### config.mk
export PLATFORM = ihp-sg13g2
export DESIGN_NAME = load_store_unit
export DESIGN_NICKNAME = d
export VERILOG_FILES = /design/src/rtl/load_store_unit_pkg.sv /design/src/rtl/load_store_unit_data_align.sv /design/src/rtl/load_store_unit.sv
export SDC_FILE = /design/constraint.sdc
export NUM_CORES = 1
export LEC_CHECK = 0
export BUFFER_PORTS_ARGS = -buffer_cell sg13g2_buf_4
export CORE_ASPECT_RATIO = 0.6
export CORE_MARGIN = 20
export CORE_UTILIZATION = 45
export CTS_BUF_LIST = sg13g2_buf_2
export CTS_CLUSTER_SIZE = 7
export DETAILED_ROUTE_END_ITERATION = 6
export PLACE_DENSITY = 0.73
export REMOVE_ABC_BUFFERS = 1
export SYNTH_ARGS = -nofsm -noshare
export SYNTH_HDL_FRONTEND = slang
export SYNTH_SLANG_ARGS = --single-unit
### constraint.sdc
create_clock -name clk -period 4.6 [get_ports clk]
set_input_delay 0.69 -clock clk [delete_from_list [all_inputs] [get_ports clk]]
set_output_delay 0.69 -clock clk [all_outputs]
set_load 0.1 [all_outputs]
### src/rtl/load_store_unit_pkg.sv
// Shared types and encodings for the load/store unit.
package load_store_unit_pkg;

    typedef enum logic [1:0] {
        IDLE   = 2'd0,
        REQ    = 2'd1,
        WAIT_R = 2'd2,
        DONE   = 2'd3
    } lsu_state_t;

    localparam logic [2:0] F3_LB  = 3'd0;
    localparam logic [2:0] F3_LH  = 3'd1;
    localparam logic [2:0] F3_LW  = 3'd2;
    localparam logic [2:0] F3_LBU = 3'd4;
    localparam logic [2:0] F3_LHU = 3'd5;
    localparam logic [2:0] F3_SB  = 3'd0;
    localparam logic [2:0] F3_SH  = 3'd1;
    localparam logic [2:0] F3_SW  = 3'd2;

    localparam logic [6:0] OPC_LOAD  = 7'b0000011;
    localparam logic [6:0] OPC_STORE = 7'b0100011;

endpackage

### src/rtl/load_store_unit_data_align.sv
// Byte-lane steering: store enables/replication, load extraction/extension, access legality.
module load_store_unit_data_align
    import load_store_unit_pkg::*;
#(
    parameter int XLEN = 32
) (
    input  logic [2:0]      funct3,
    input  logic [1:0]      addr_lo,
    input  logic            we,
    input  logic [XLEN-1:0] wdata,
    input  logic [XLEN-1:0] rdata,
    output logic [3:0]      be,
    output logic [XLEN-1:0] wdata_rep,
    output logic [XLEN-1:0] load_data,
    output logic            bad
);

    logic [7:0]  rbyte;
    logic [15:0] rhalf;

    assign rbyte = rdata[{addr_lo, 3'b000} +: 8];
    assign rhalf = addr_lo[1] ? rdata[31:16] : rdata[15:0];

    always_comb begin
        be        = 4'b0000;
        wdata_rep = '0;
        bad       = 1'b0;
        case (funct3[1:0])
            2'd0: begin
                be        = 4'b0001 << addr_lo;
                wdata_rep = {(XLEN/8){wdata[7:0]}};
            end
            2'd1: begin
                be        = addr_lo[1] ? 4'b1100 : 4'b0011;
                wdata_rep = {(XLEN/16){wdata[15:0]}};
                bad       = addr_lo[0];
            end
            2'd2: begin
                be        = 4'b1111;
                wdata_rep = wdata;
                bad       = (addr_lo != 2'b00);
            end
            default: bad = 1'b1;
        endcase
        // Stores have no unsigned variants; loads reject 3/6/7.
        if (we && funct3[2])
            bad = 1'b1;
        if (!we && funct3[2] && funct3[1])
            bad = 1'b1;
    end

    always_comb begin
        load_data = '0;
        case (funct3)
            F3_LB:   load_data = {{(XLEN-8){rbyte[7]}}, rbyte};
            F3_LH:   load_data = {{(XLEN-16){rhalf[15]}}, rhalf};
            F3_LW:   load_data = rdata;
            F3_LBU:  load_data = {{(XLEN-8){1'b0}}, rbyte};
            F3_LHU:  load_data = {{(XLEN-16){1'b0}}, rhalf};
            default: load_data = '0;
        endcase
    end

endmodule

### src/rtl/load_store_unit.sv
// Single-outstanding load/store issue to the data bus with pipeline stall and timeout.
module load_store_unit
    import load_store_unit_pkg::*;
#(
    parameter int XLEN           = 32,
    parameter int TIMEOUT_CYCLES = 64
) (
    input  logic            clk,
    input  logic            rst,
    input  logic            ex_mem_read,
    input  logic            ex_mem_write,
    input  logic [2:0]      ex_funct3,
    input  logic [XLEN-1:0] ex_addr,
    input  logic [XLEN-1:0] ex_wdata,
    output logic            lsu_stall,
    output logic            lsu_load_valid,
    output logic [XLEN-1:0] lsu_load_data,
    output logic            lsu_misaligned,
    output logic            lsu_bus_err,
    output logic            dmem_req,
    output logic            dmem_we,
    output logic [XLEN-1:0] dmem_addr,
    output logic [3:0]      dmem_be,
    output logic [XLEN-1:0] dmem_wdata,
    input  logic            dmem_gnt,
    input  logic            dmem_rvalid,
    input  logic [XLEN-1:0] dmem_rdata
);

    localparam int         CW      = (TIMEOUT_CYCLES > 1) ? $clog2(TIMEOUT_CYCLES) : 1;
    localparam bit         TO_EN   = (TIMEOUT_CYCLES != 0);
    localparam logic [CW-1:0] TC_LAST = TO_EN ? CW'(TIMEOUT_CYCLES - 1) : '0;

    lsu_state_t      state, state_nxt;
    logic [CW-1:0]   cnt;
    logic [XLEN-1:0] addr_q, wdata_q, data_q;
    logic [2:0]      f3_q;
    logic            we_q, err_q;
    logic [3:0]      be_q;

    logic            idle, one_req, valid_req, bad_req, timeout;
    logic [2:0]      f3_sel;
    logic [1:0]      alo_sel;
    logic            we_sel;
    logic [3:0]      al_be;
    logic [XLEN-1:0] al_wdata, al_ldata;
    logic            al_bad;

    // The aligner checks the incoming request in IDLE and extracts load data from the captured access otherwise.
    assign idle    = (state == IDLE);
    assign f3_sel  = idle ? ex_funct3     : f3_q;
    assign alo_sel = idle ? ex_addr[1:0]  : addr_q[1:0];
    assign we_sel  = idle ? ex_mem_write  : we_q;

    load_store_unit_data_align #(.XLEN(XLEN)) u_align (
        .funct3    (f3_sel),
        .addr_lo   (alo_sel),
        .we        (we_sel),
        .wdata     (ex_wdata),
        .rdata     (dmem_rdata),
        .be        (al_be),
        .wdata_rep (al_wdata),
        .load_data (al_ldata),
        .bad       (al_bad)
    );

    assign one_req   = ex_mem_read ^ ex_mem_write;
    assign valid_req = idle && one_req && !al_bad;
    assign bad_req   = idle && ((ex_mem_read && ex_mem_write) || (one_req && al_bad));
    assign timeout   = TO_EN && (cnt == TC_LAST);

    always_comb begin
        state_nxt = state;
        case (state)
            IDLE:    if (valid_req) state_nxt = REQ;
            REQ: begin
                if (dmem_gnt)     state_nxt = we_q ? DONE : WAIT_R;
                else if (timeout) state_nxt = DONE;
            end
            WAIT_R:  if (dmem_rvalid || timeout) state_nxt = DONE;
            DONE:    state_nxt = IDLE;
            default: state_nxt = IDLE;
        endcase
    end

    always_ff @(posedge clk or posedge rst) begin
        if (rst) begin
            state   <= IDLE;
            cnt     <= '0;
            addr_q  <= '0;
            wdata_q <= '0;
            data_q  <= '0;
            f3_q    <= '0;
            we_q    <= 1'b0;
            be_q    <= '0;
            err_q   <= 1'b0;
        end else begin
            state <= state_nxt;
            if ((state == REQ || state == WAIT_R) && TO_EN)
                cnt <= cnt + CW'(1);
            else
                cnt <= '0;
            if (valid_req) begin
                addr_q  <= ex_addr;
                wdata_q <= al_wdata;
                f3_q    <= ex_funct3;
                we_q    <= ex_mem_write;
                be_q    <= al_be;
                data_q  <= '0;
                err_q   <= 1'b0;
            end
            if (state == WAIT_R && dmem_rvalid) begin
                data_q <= al_ldata;
            end else if ((state == REQ && !dmem_gnt && timeout) ||
                         (state == WAIT_R && timeout)) begin
                data_q <= '0;
                err_q  <= 1'b1;
            end
        end
    end

    // rst gates the IDLE-side combinational terms so nothing leaks out while held in reset.
    assign lsu_stall      = (!rst && valid_req) || state == REQ || state == WAIT_R;
    assign lsu_misaligned = !rst && bad_req;
    assign lsu_load_valid = (state == DONE) && !we_q;
    assign lsu_bus_err    = (state == DONE) && err_q;
    assign lsu_load_data  = data_q;

    assign dmem_req   = (state == REQ);
    assign dmem_we    = we_q;
    assign dmem_addr  = {addr_q[XLEN-1:2], 2'b00};
    assign dmem_be    = be_q;
    assign dmem_wdata = wdata_q;

endmodule

### ihp-sg13g2_excerpts/config.mk
# From ihp-sg13g2/config.mk (excerpt)
# The design's config.mk overrides what is set with ?=.
export DONT_USE_CELLS += \
sg13g2_lgcp_1 \
sg13g2_sighold \
sg13g2_slgcp_1 \
sg13g2_dfrbp_2
export IO_PLACER_V ?= Metal2
export IO_PLACER_H ?= Metal3
export MIN_ROUTING_LAYER    ?= Metal2
export MAX_ROUTING_LAYER    ?= Metal5
### ihp-sg13g2_excerpts/tech.lef
# From ihp-sg13g2/lef/sg13g2_tech.lef (excerpt)
LAYER Metal2
  TYPE ROUTING ;
  DIRECTION VERTICAL ;
  PITCH 0.48 ;
  WIDTH 0.20 ;
END Metal2
LAYER Metal3
  TYPE ROUTING ;
  DIRECTION HORIZONTAL ;
  PITCH 0.42 ;
  WIDTH 0.20 ;
END Metal3
LAYER Metal4
  TYPE ROUTING ;
  DIRECTION VERTICAL ;
  PITCH 0.48 ;
  WIDTH 0.20 ;
END Metal4
LAYER Metal5
  TYPE ROUTING ;
  DIRECTION HORIZONTAL ;
  PITCH 0.42 ;
  WIDTH 0.20 ;
END Metal5
# From ihp-sg13g2/lef/sg13g2_stdcell.lef (excerpt)
SITE CoreSite
  CLASS CORE ;
  SIZE 0.48 BY 3.78 ;
END CoreSite
### ihp-sg13g2_excerpts/setRC.tcl
# From ihp-sg13g2/setRC.tcl (excerpt)
# kohm/um and pF/um, for estimates until the routed wires are extracted.
set_layer_rc -layer Metal2 -resistance 2.53519E-03 -capacitance 1.69121E-04
set_layer_rc -layer Metal3 -resistance 1.54329E-03 -capacitance 1.82832E-04
set_layer_rc -layer Metal4 -resistance 6.31424E-04 -capacitance 1.66454E-04
set_layer_rc -layer Metal5 -resistance 6.84051E-04 -capacitance 8.57431E-05
set_wire_rc -signal -resistance 2.07259E-03 -capacitance 1.73072E-04
set_wire_rc -clock -resistance 2.48603E-03 -capacitance 1.44812E-04
### ihp-sg13g2_excerpts/cells.lib
/* Parts of the Liberty data used for synthesis and timing (excerpt, values as in the source).
   Cells: for some kinds of gate, the type with the most total area after synthesis. It also covers
   part of the worst setup path after layout. Some of that path's arcs have their delay table, with
   only the index points near the path's slews and loads. Of an arc's conditions, only those that
   set its delay on the path are kept. The other tables are samples, cut to their first index
   points. Everything else is left out. */
/* ihp-sg13g2/lib/sg13g2_stdcell_typ_1p20V_25C.lib */
library (sg13g2_stdcell_typ_1p20V_25C) {
  delay_model : table_lookup;
  capacitive_load_unit (1,pf);
  leakage_power_unit : "1pW";
  time_unit : "1ns";
  voltage_unit : "1V";
  input_threshold_pct_fall : 50;
  input_threshold_pct_rise : 50;
  nom_temperature : 25;
  nom_voltage : 1.2;
  output_threshold_pct_fall : 50;
  output_threshold_pct_rise : 50;
  slew_lower_threshold_pct_fall : 20;
  slew_lower_threshold_pct_rise : 20;
  slew_upper_threshold_pct_fall : 80;
  slew_upper_threshold_pct_rise : 80;
  operating_conditions (sg13g2_stdcell_typ_1p20V_25C) {
    process : 1;
    temperature : 25;
    voltage : 1.2;
  }
  lu_table_template (TIMING_DELAY_7x7ds1) {
    variable_1 : input_net_transition;
    variable_2 : total_output_net_capacitance;
  }
  power_lut_template (passive_POWER_7x1ds1) {
    variable_1 : input_transition_time;
  }
  cell (sg13g2_a22oi_1) {
    area : 10.8486;
    cell_leakage_power : 138.865;
    pin (Y) {
      direction : "output";
      function : "!((A1*A2)+(B1*B2))";
      timing () {
        related_pin : "B1";
        timing_sense : negative_unate;
        timing_type : combinational;
        when : "(A1 * !A2)";
        cell_rise (TIMING_DELAY_7x7ds1) {
          index_1 ("0.0186, 0.0966, 0.174, 0.3294");
          index_2 ("0.001, 0.0234");
          values ( \
            "0.0570122, 0.189285", \
            "0.0875936, 0.225227", \
            "0.108453, 0.259634", \
            "0.1374, 0.321113" \
          );
        }
      }
    }
    pin (A1) {
      direction : "input";
      capacitance : 0.00310361;
    }
    pin (A2) {
      direction : "input";
      capacitance : 0.00309569;
    }
    pin (B1) {
      direction : "input";
      capacitance : 0.00303787;
    }
    pin (B2) {
      direction : "input";
      capacitance : 0.00301539;
    }
  }
  cell (sg13g2_buf_1) {
    area : 7.2576;
    pin (X) {
      direction : "output";
      function : "A";
      timing () {
        related_pin : "A";
        timing_sense : positive_unate;
        timing_type : combinational;
        cell_rise (TIMING_DELAY_7x7ds1) {
          index_1 ("0.0966, 0.174, 0.3294");
          index_2 ("0.0234, 0.039, 0.0648");
          values ( \
            "0.149228, 0.192875, 0.26469", \
            "0.170779, 0.214343, 0.286279", \
            "0.202704, 0.246186, 0.317797" \
          );
        }
      }
    }
    pin (A) {
      direction : "input";
      capacitance : 0.00226339;
    }
  }
  cell (sg13g2_dfrbpq_1) {
    area : 48.9888;
    cell_leakage_power : 510.516;
    pin (Q) {
      direction : "output";
      function : "IQ";
      timing () {
        related_pin : "CLK";
        timing_sense : non_unate;
        timing_type : rising_edge;
        cell_rise (TIMING_DELAY_7x7ds1) {
          index_1 ("0.0186, 0.0966");
          index_2 ("0.001, 0.0234, 0.039, 0.0648");
          values ( \
            "0.156312, 0.221556, 0.264872, 0.336742", \
            "0.193883, 0.259702, 0.303134, 0.374646" \
          );
        }
      }
    }
    pin (CLK) {
      direction : "input";
      capacitance : 0.00276968;
      internal_power () {
        rise_power (passive_POWER_7x1ds1) {
          index_1 ("0.0186, 0.0966, 0.174");
          values ( \
            "0.0110468, 0.0106605, 0.0106869" \
          );
        }
      }
    }
    pin (D) {
      direction : "input";
      capacitance : 0.00141962;
    }
    pin (RESET_B) {
      direction : "input";
      capacitance : 0.00508666;
    }
    ff (IQ,IQN) {
      clear : "RESET_B'";
      clocked_on : "CLK";
      next_state : "D";
    }
  }
  cell (sg13g2_mux2_1) {
    area : 18.144;
    cell_leakage_power : 246.339;
    pin (X) {
      direction : "output";
      function : "(!S*A0)+(S*A1)";
      timing () {
        related_pin : "S";
        timing_sense : negative_unate;
        timing_type : combinational;
        when : "(A0 * !A1)";
        cell_fall (TIMING_DELAY_7x7ds1) {
          index_1 ("0.0966, 0.174, 0.3294");
          index_2 ("0.0234, 0.039, 0.0648");
          values ( \
            "0.237997, 0.274246, 0.332492", \
            "0.259153, 0.295551, 0.353757", \
            "0.289763, 0.326061, 0.384371" \
          );
        }
      }
    }
    pin (A0) {
      direction : "input";
      capacitance : 0.00278055;
    }
    pin (A1) {
      direction : "input";
      capacitance : 0.00288461;
    }
    pin (S) {
      direction : "input";
      capacitance : 0.00505031;
    }
  }
  cell (sg13g2_nand2_1) {
    area : 7.2576;
    cell_leakage_power : 81.2456;
    pin (Y) {
      direction : "output";
      function : "!(A*B)";
      timing () {
        related_pin : "A";
        timing_sense : negative_unate;
        timing_type : combinational;
        cell_fall (TIMING_DELAY_7x7ds1) {
          index_1 ("0.0966, 0.174");
          index_2 ("0.039, 0.0648, 0.108");
          values ( \
            "0.230177, 0.335584, 0.511926", \
            "0.27019, 0.377409, 0.55381" \
          );
        }
      }
    }
    pin (A) {
      direction : "input";
      capacitance : 0.00288593;
    }
    pin (B) {
      direction : "input";
      capacitance : 0.00297812;
    }
  }
  cell (sg13g2_o21ai_1) {
    area : 9.072;
    cell_leakage_power : 126.64;
    pin (Y) {
      direction : "output";
      function : "!((A1+A2)*B1)";
      timing () {
        related_pin : "A2";
        timing_sense : negative_unate;
        timing_type : combinational;
        cell_rise (TIMING_DELAY_7x7ds1) {
          index_1 ("0.0966, 0.174, 0.3294");
          index_2 ("0.001, 0.0234");
          values ( \
            "0.0878974, 0.251992", \
            "0.108542, 0.286795", \
            "0.138326, 0.351492" \
          );
        }
      }
    }
    pin (A1) {
      direction : "input";
      capacitance : 0.00337155;
    }
    pin (A2) {
      direction : "input";
      capacitance : 0.0033406;
    }
    pin (B1) {
      direction : "input";
      capacitance : 0.00320963;
    }
  }
  cell (sg13g2_or2_1) {
    area : 9.072;
    pin (X) {
      direction : "output";
      function : "(A+B)";
      timing () {
        related_pin : "A";
        timing_sense : positive_unate;
        timing_type : combinational;
        cell_rise (TIMING_DELAY_7x7ds1) {
          index_1 ("0.0186, 0.0966, 0.174, 0.3294");
          index_2 ("0.0234, 0.039");
          values ( \
            "0.122341, 0.165774", \
            "0.160028, 0.203514", \
            "0.184864, 0.228309", \
            "0.221451, 0.264793" \
          );
        }
      }
    }
    pin (A) {
      direction : "input";
      capacitance : 0.00246875;
    }
    pin (B) {
      direction : "input";
      capacitance : 0.00229712;
    }
  }
}
Cells and area after synthesis, for the excerpt's cell types

Instances and area:

| library cell                  | number | total area (um^2) |
|---|---|---|
| dfrbpq_1                      | 113    | 5,535.7 |
| mux2_1                        | 59     | 1,070.5 |
| nand2_1                       | 98     | 711.2 |
| o21ai_1                       | 63     | 571.5 |
| a22oi_1                       | 33     | 358.0 |
| buf_1                         | 45     | 326.6 |
| or2_1                         | 3      | 27.2 |
| types not in the excerpt (26) | 167    | 1,785.4 |
| all cells                     | 581    | 10,386.2 |

Cell delays on the worst setup path of the routed design

Extracted parasitics: loads include the wires, and delays are computed at the effective capacitance, not at the whole load.

Path type: flip-flop to output port
Launch clock arrival: 0.4021 ns

Arc by arc:

| library cell | timing arc | transitions | input wire delay (ns) | slew at the input (ns) | fanout | load (pF) | cell delay (ns) | output arrival (ns) |
|---|---|---|---|---|---|---|---|---|
| dfrbpq_1     | CLK->Q     | rise->rise  | 0.0000                | 0.0480                 | 7      | 0.0258    | 0.2424          | 0.6446 |
| or2_1        | A->X       | rise->rise  | 0.0003                | 0.1105                 | 5      | 0.0284    | 0.1783          | 0.8232 |
| buf_1        | A->X       | rise->rise  | 0.0004                | 0.1214                 | 7      | 0.0372    | 0.1944          | 1.0179 |
| buf_1        | A->X       | rise->rise  | 0.0006                | 0.1573                 | 7      | 0.0378    | 0.2059          | 1.2244 |
| mux2_1       | S->X       | rise->fall  | 0.0003                | 0.1595                 | 6      | 0.0328    | 0.2769          | 1.5016 |
| a22oi_1      | B1->Y      | fall->rise  | 0.0002                | 0.1178                 | 3      | 0.0156    | 0.1854          | 1.6872 |
| nand2_1      | A->Y       | rise->fall  | 0.0001                | 0.1702                 | 8      | 0.0422    | 0.2809          | 1.9682 |
| o21ai_1      | A2->Y      | fall->rise  | 0.0013                | 0.2540                 | 1      | 0.0052    | 0.1608          | 2.1303 |
| buf_4        | A->X       | rise->rise  | 0.0000                | 0.1200                 | 1      | 0.1026    | 0.2045          | 2.3349 |

Data arrival time: 2.3363 ns
Required time: 3.9100 ns
Slack: 1.5737 ns

==> out/qor.csv <==
metric,value,unit
die-area,37240,um2
dp_hpwl,21.96,mm
yosysSeqAreaShare,0.5330,
critPathLaunchType,register,
first_pass_iters,4,
violations,max-fanout violations,
hold_buffers,0,
r2r_slack,1.78,ns
ys_warn_count,1,
design.core.area,22210,um2
fmax,0.3304,GHz
max-slew-margin-rel,0.8599,
status,finished with violations,
cts_htree_levels,5,
grt_pass1_wl,40.21,mm
diodes,0,
num_rows,30,
grt_pass1_vias,5558,
portBuffers,208,
rsz0062_at_grt,no,
layout-drive-gt1-share,0.3147,
min_path_cells,2,
wl,27.35,mm
whs_endpoint,dmem_wdata[17]$_DFFE_PP0P_,
rr_worst_depth,12,
nFillCells,1108,
avgViaCountPerCell,5.999,
synthesis.area,10390,um2
gp_congestion,0.5589,
power.density,403.2,nW/um2
die_h,157.7,um
yosysUniqueCellTypes,33,
syn_to_final_growth,30.93,%
crit-reg2reg-launch,state[0]$_DFFE_PP0P_,
worstHoldStart,dmem_wdata[17]$_DFFE_PP0P_,
synth_ff_type,dfrbpq_1,
grtUsageTotal,0.09590,
drc,0,
worstPathRequired,3.91,ns
cp_max_fo,8,
cts_setup_buffers,0,
drv_fanout,1,
detail-route-antenna-nets,0,
ys_ff_latch,113,
reg2reg_to,addr_q[30]$_DFFE_PP0P_,
peakVddDrop,0.007126,V
period_share,0.6579,
nets,931,
cp.arrival,2.34,ns
cts_max_path_buffers,3,
design_power_total,5.484,mW
avgSynthCellArea,17.88,um2
initial_core_util,0.4677,
setup_viol,0,
hp-class,reg2reg,
grt_overflow,0,
syn_inst,581,
wl_per_cell,32.60,um
worst_slew_pin_slew,0.3513,ns
p_leak,649.7,nW
cts.root.buffer_cell,buf_2,
fin_util,0.6124,
maxSlewViolCount,0,
finalNonFillerCells,839,
cts_tree,built,
vias,5033,
hold_viol,0,
cts.repair.resized,0,
path_clk_slew,0.05,ns
skew,0.02247,ns
cp-end-kind,primary output,
post-place-cells,775,
antenna_found_initial,0,
cts_made_buffers,49,
path_class,reg2out,
cts_sinks,113,
cap_violations,0,
pin_count,211,
min_period,3.026,ns
clock_latency,0.41,ns
n_tap_cell,0,
grt_max_degree,17,
drt_iter0_drc,167,
die_x,236.1,um
-- final cells by class --
| cell class | count | area, um2 | area share |
|---|---|---|---|
| inverters | 9 | 48.99 | 0.003602 |
| multi-input cells | 383 | 4021 | 0.2956 |
| flip-flops and latches | 113 | 5536 | 0.4070 |
| tie cells | 2 | 14.52 | 0.001067 |
| clock inverters | 15 | 81.65 | 0.006003 |
| clock buffers | 49 | 444.5 | 0.03268 |
| repair buffers | 268 | 3455 | 0.2540 |
-- power breakdown --
part / internal [mW] / total, mW / switching [mW]
logic: 0.848 / 2.89 / 2.04
registers: 1.91 / 2.09 / 0.178
clock network: 0.218 / 0.502 / 0.283
-- routing by layer --
metal   routed length [um]  part of all wire  track usage
Metal5                   0                 0            0
Metal4                 338             0.012    0.0007267
Metal3               13850              0.51       0.1765
Metal2               13160              0.48       0.2097
-- critical path: stages (launching register included) --
cell and delay, ns:
dfrbpq_1 0.24, or2_1 0.18, buf_1 0.19, buf_1 0.21, mux2_1 0.28, a22oi_1 0.19, nand2_1 0.28, o21ai_1 0.16
buf_4 0.20
-- sequential cells by signal, indices dropped and copies added (netlist names) --
signal,cells
addr_q,32
dmem_wdata,32
lsu_load_data,32
cnt,6
dmem_be,4
f3_q,3
state,2
dmem_we,1
err_q,1
-- worst max-delay path by stage --
stage	start	to	cells after the start
2_1_floorplan	ex_funct3[1]	lsu_stall	5
3_3_place_gp	ex_funct3[1]	addr_q[10]$_DFFE_PP0P_	11
3_5_place_dp	state[0]$_DFFE_PP0P_	addr_q[30]$_DFFE_PP0P_	12
4_1_cts	state[0]$_DFFE_PP0P_	lsu_stall	8
5_1_grt	state[0]$_DFFE_PP0P_	lsu_stall	8
6_report	state[0]$_DFFE_PP0P_	lsu_stall	8
-- logic make-up after synthesis --
| group | synth area share |
|---|---|
| buffers and inverters | 0.07931 |
| AO/OA/AOI/OAI | 0.1293 |
| multiplexers | 0.1087 |
| other | 0.0006988 |
| XOR/XNOR | 0.006988 |
| AND/OR/NAND/NOR | 0.1420 |
| flip-flops | 0.5330 |
-- layout by cell type, fill, tap and decap left out, drive strengths merged --
cell type  instances
buf              317
dfrbpq           113
nand2             98
o21ai             63
mux2              60
a22oi             33
a21oi             33
inv               24
nand3             21
nor2b             16
nor2              14
and2               7
nor3               7
nand2b             6
a21o               5
nor4               4
or2                3
xor2               3
nand4              2
and4               2
a221oi             2
xnor2              2
tielo              2
and3               1
mux4               1
-- metrics by stage --
step                      instance area [um2]  worst slack (ns)  hold slack, ns  setup TNS (ns)
final                                   13600             1.574          0.2884               0
after global routing                    13600             1.345          0.3059               0
after CTS                               13600             1.575          0.2933               0
after detailed placement                13070             1.849          0.2794               0
after global placement                  13070             1.993          0.2756               0
after floorplan                          9620           -0.6516          0.2809         -0.6516
-- synthesized netlist by cell type, types with 2 or more instances --
master      n  area, um2
a21o_1      5      63.50
a21oi_1    29      263.1
a21oi_2     4      58.06
a221oi_1    2      29.03
a22oi_1    33      358.0
and2_1      7      63.50
and4_1      2      29.03
buf_1      45      326.6
buf_2      10      90.72
buf_4      15      217.7
buf_8       4      94.35
dfrbpq_1  113       5536
inv_1       9      48.99
mux2_1     59       1070
nand2_1    98      711.2
nand2b_1    6      54.43
nand3_1    21      190.5
nand4_1     2      21.77
nor2_1     13      94.35
nor2b_1    16      145.2
nor3_1      6      54.43
nor4_1      4      43.55
o21ai_1    63      571.5
or2_1       3      27.22
xnor2_1     2      29.03
xor2_1      3      43.55
Note: power is estimated with default switching activity, not from simulation.
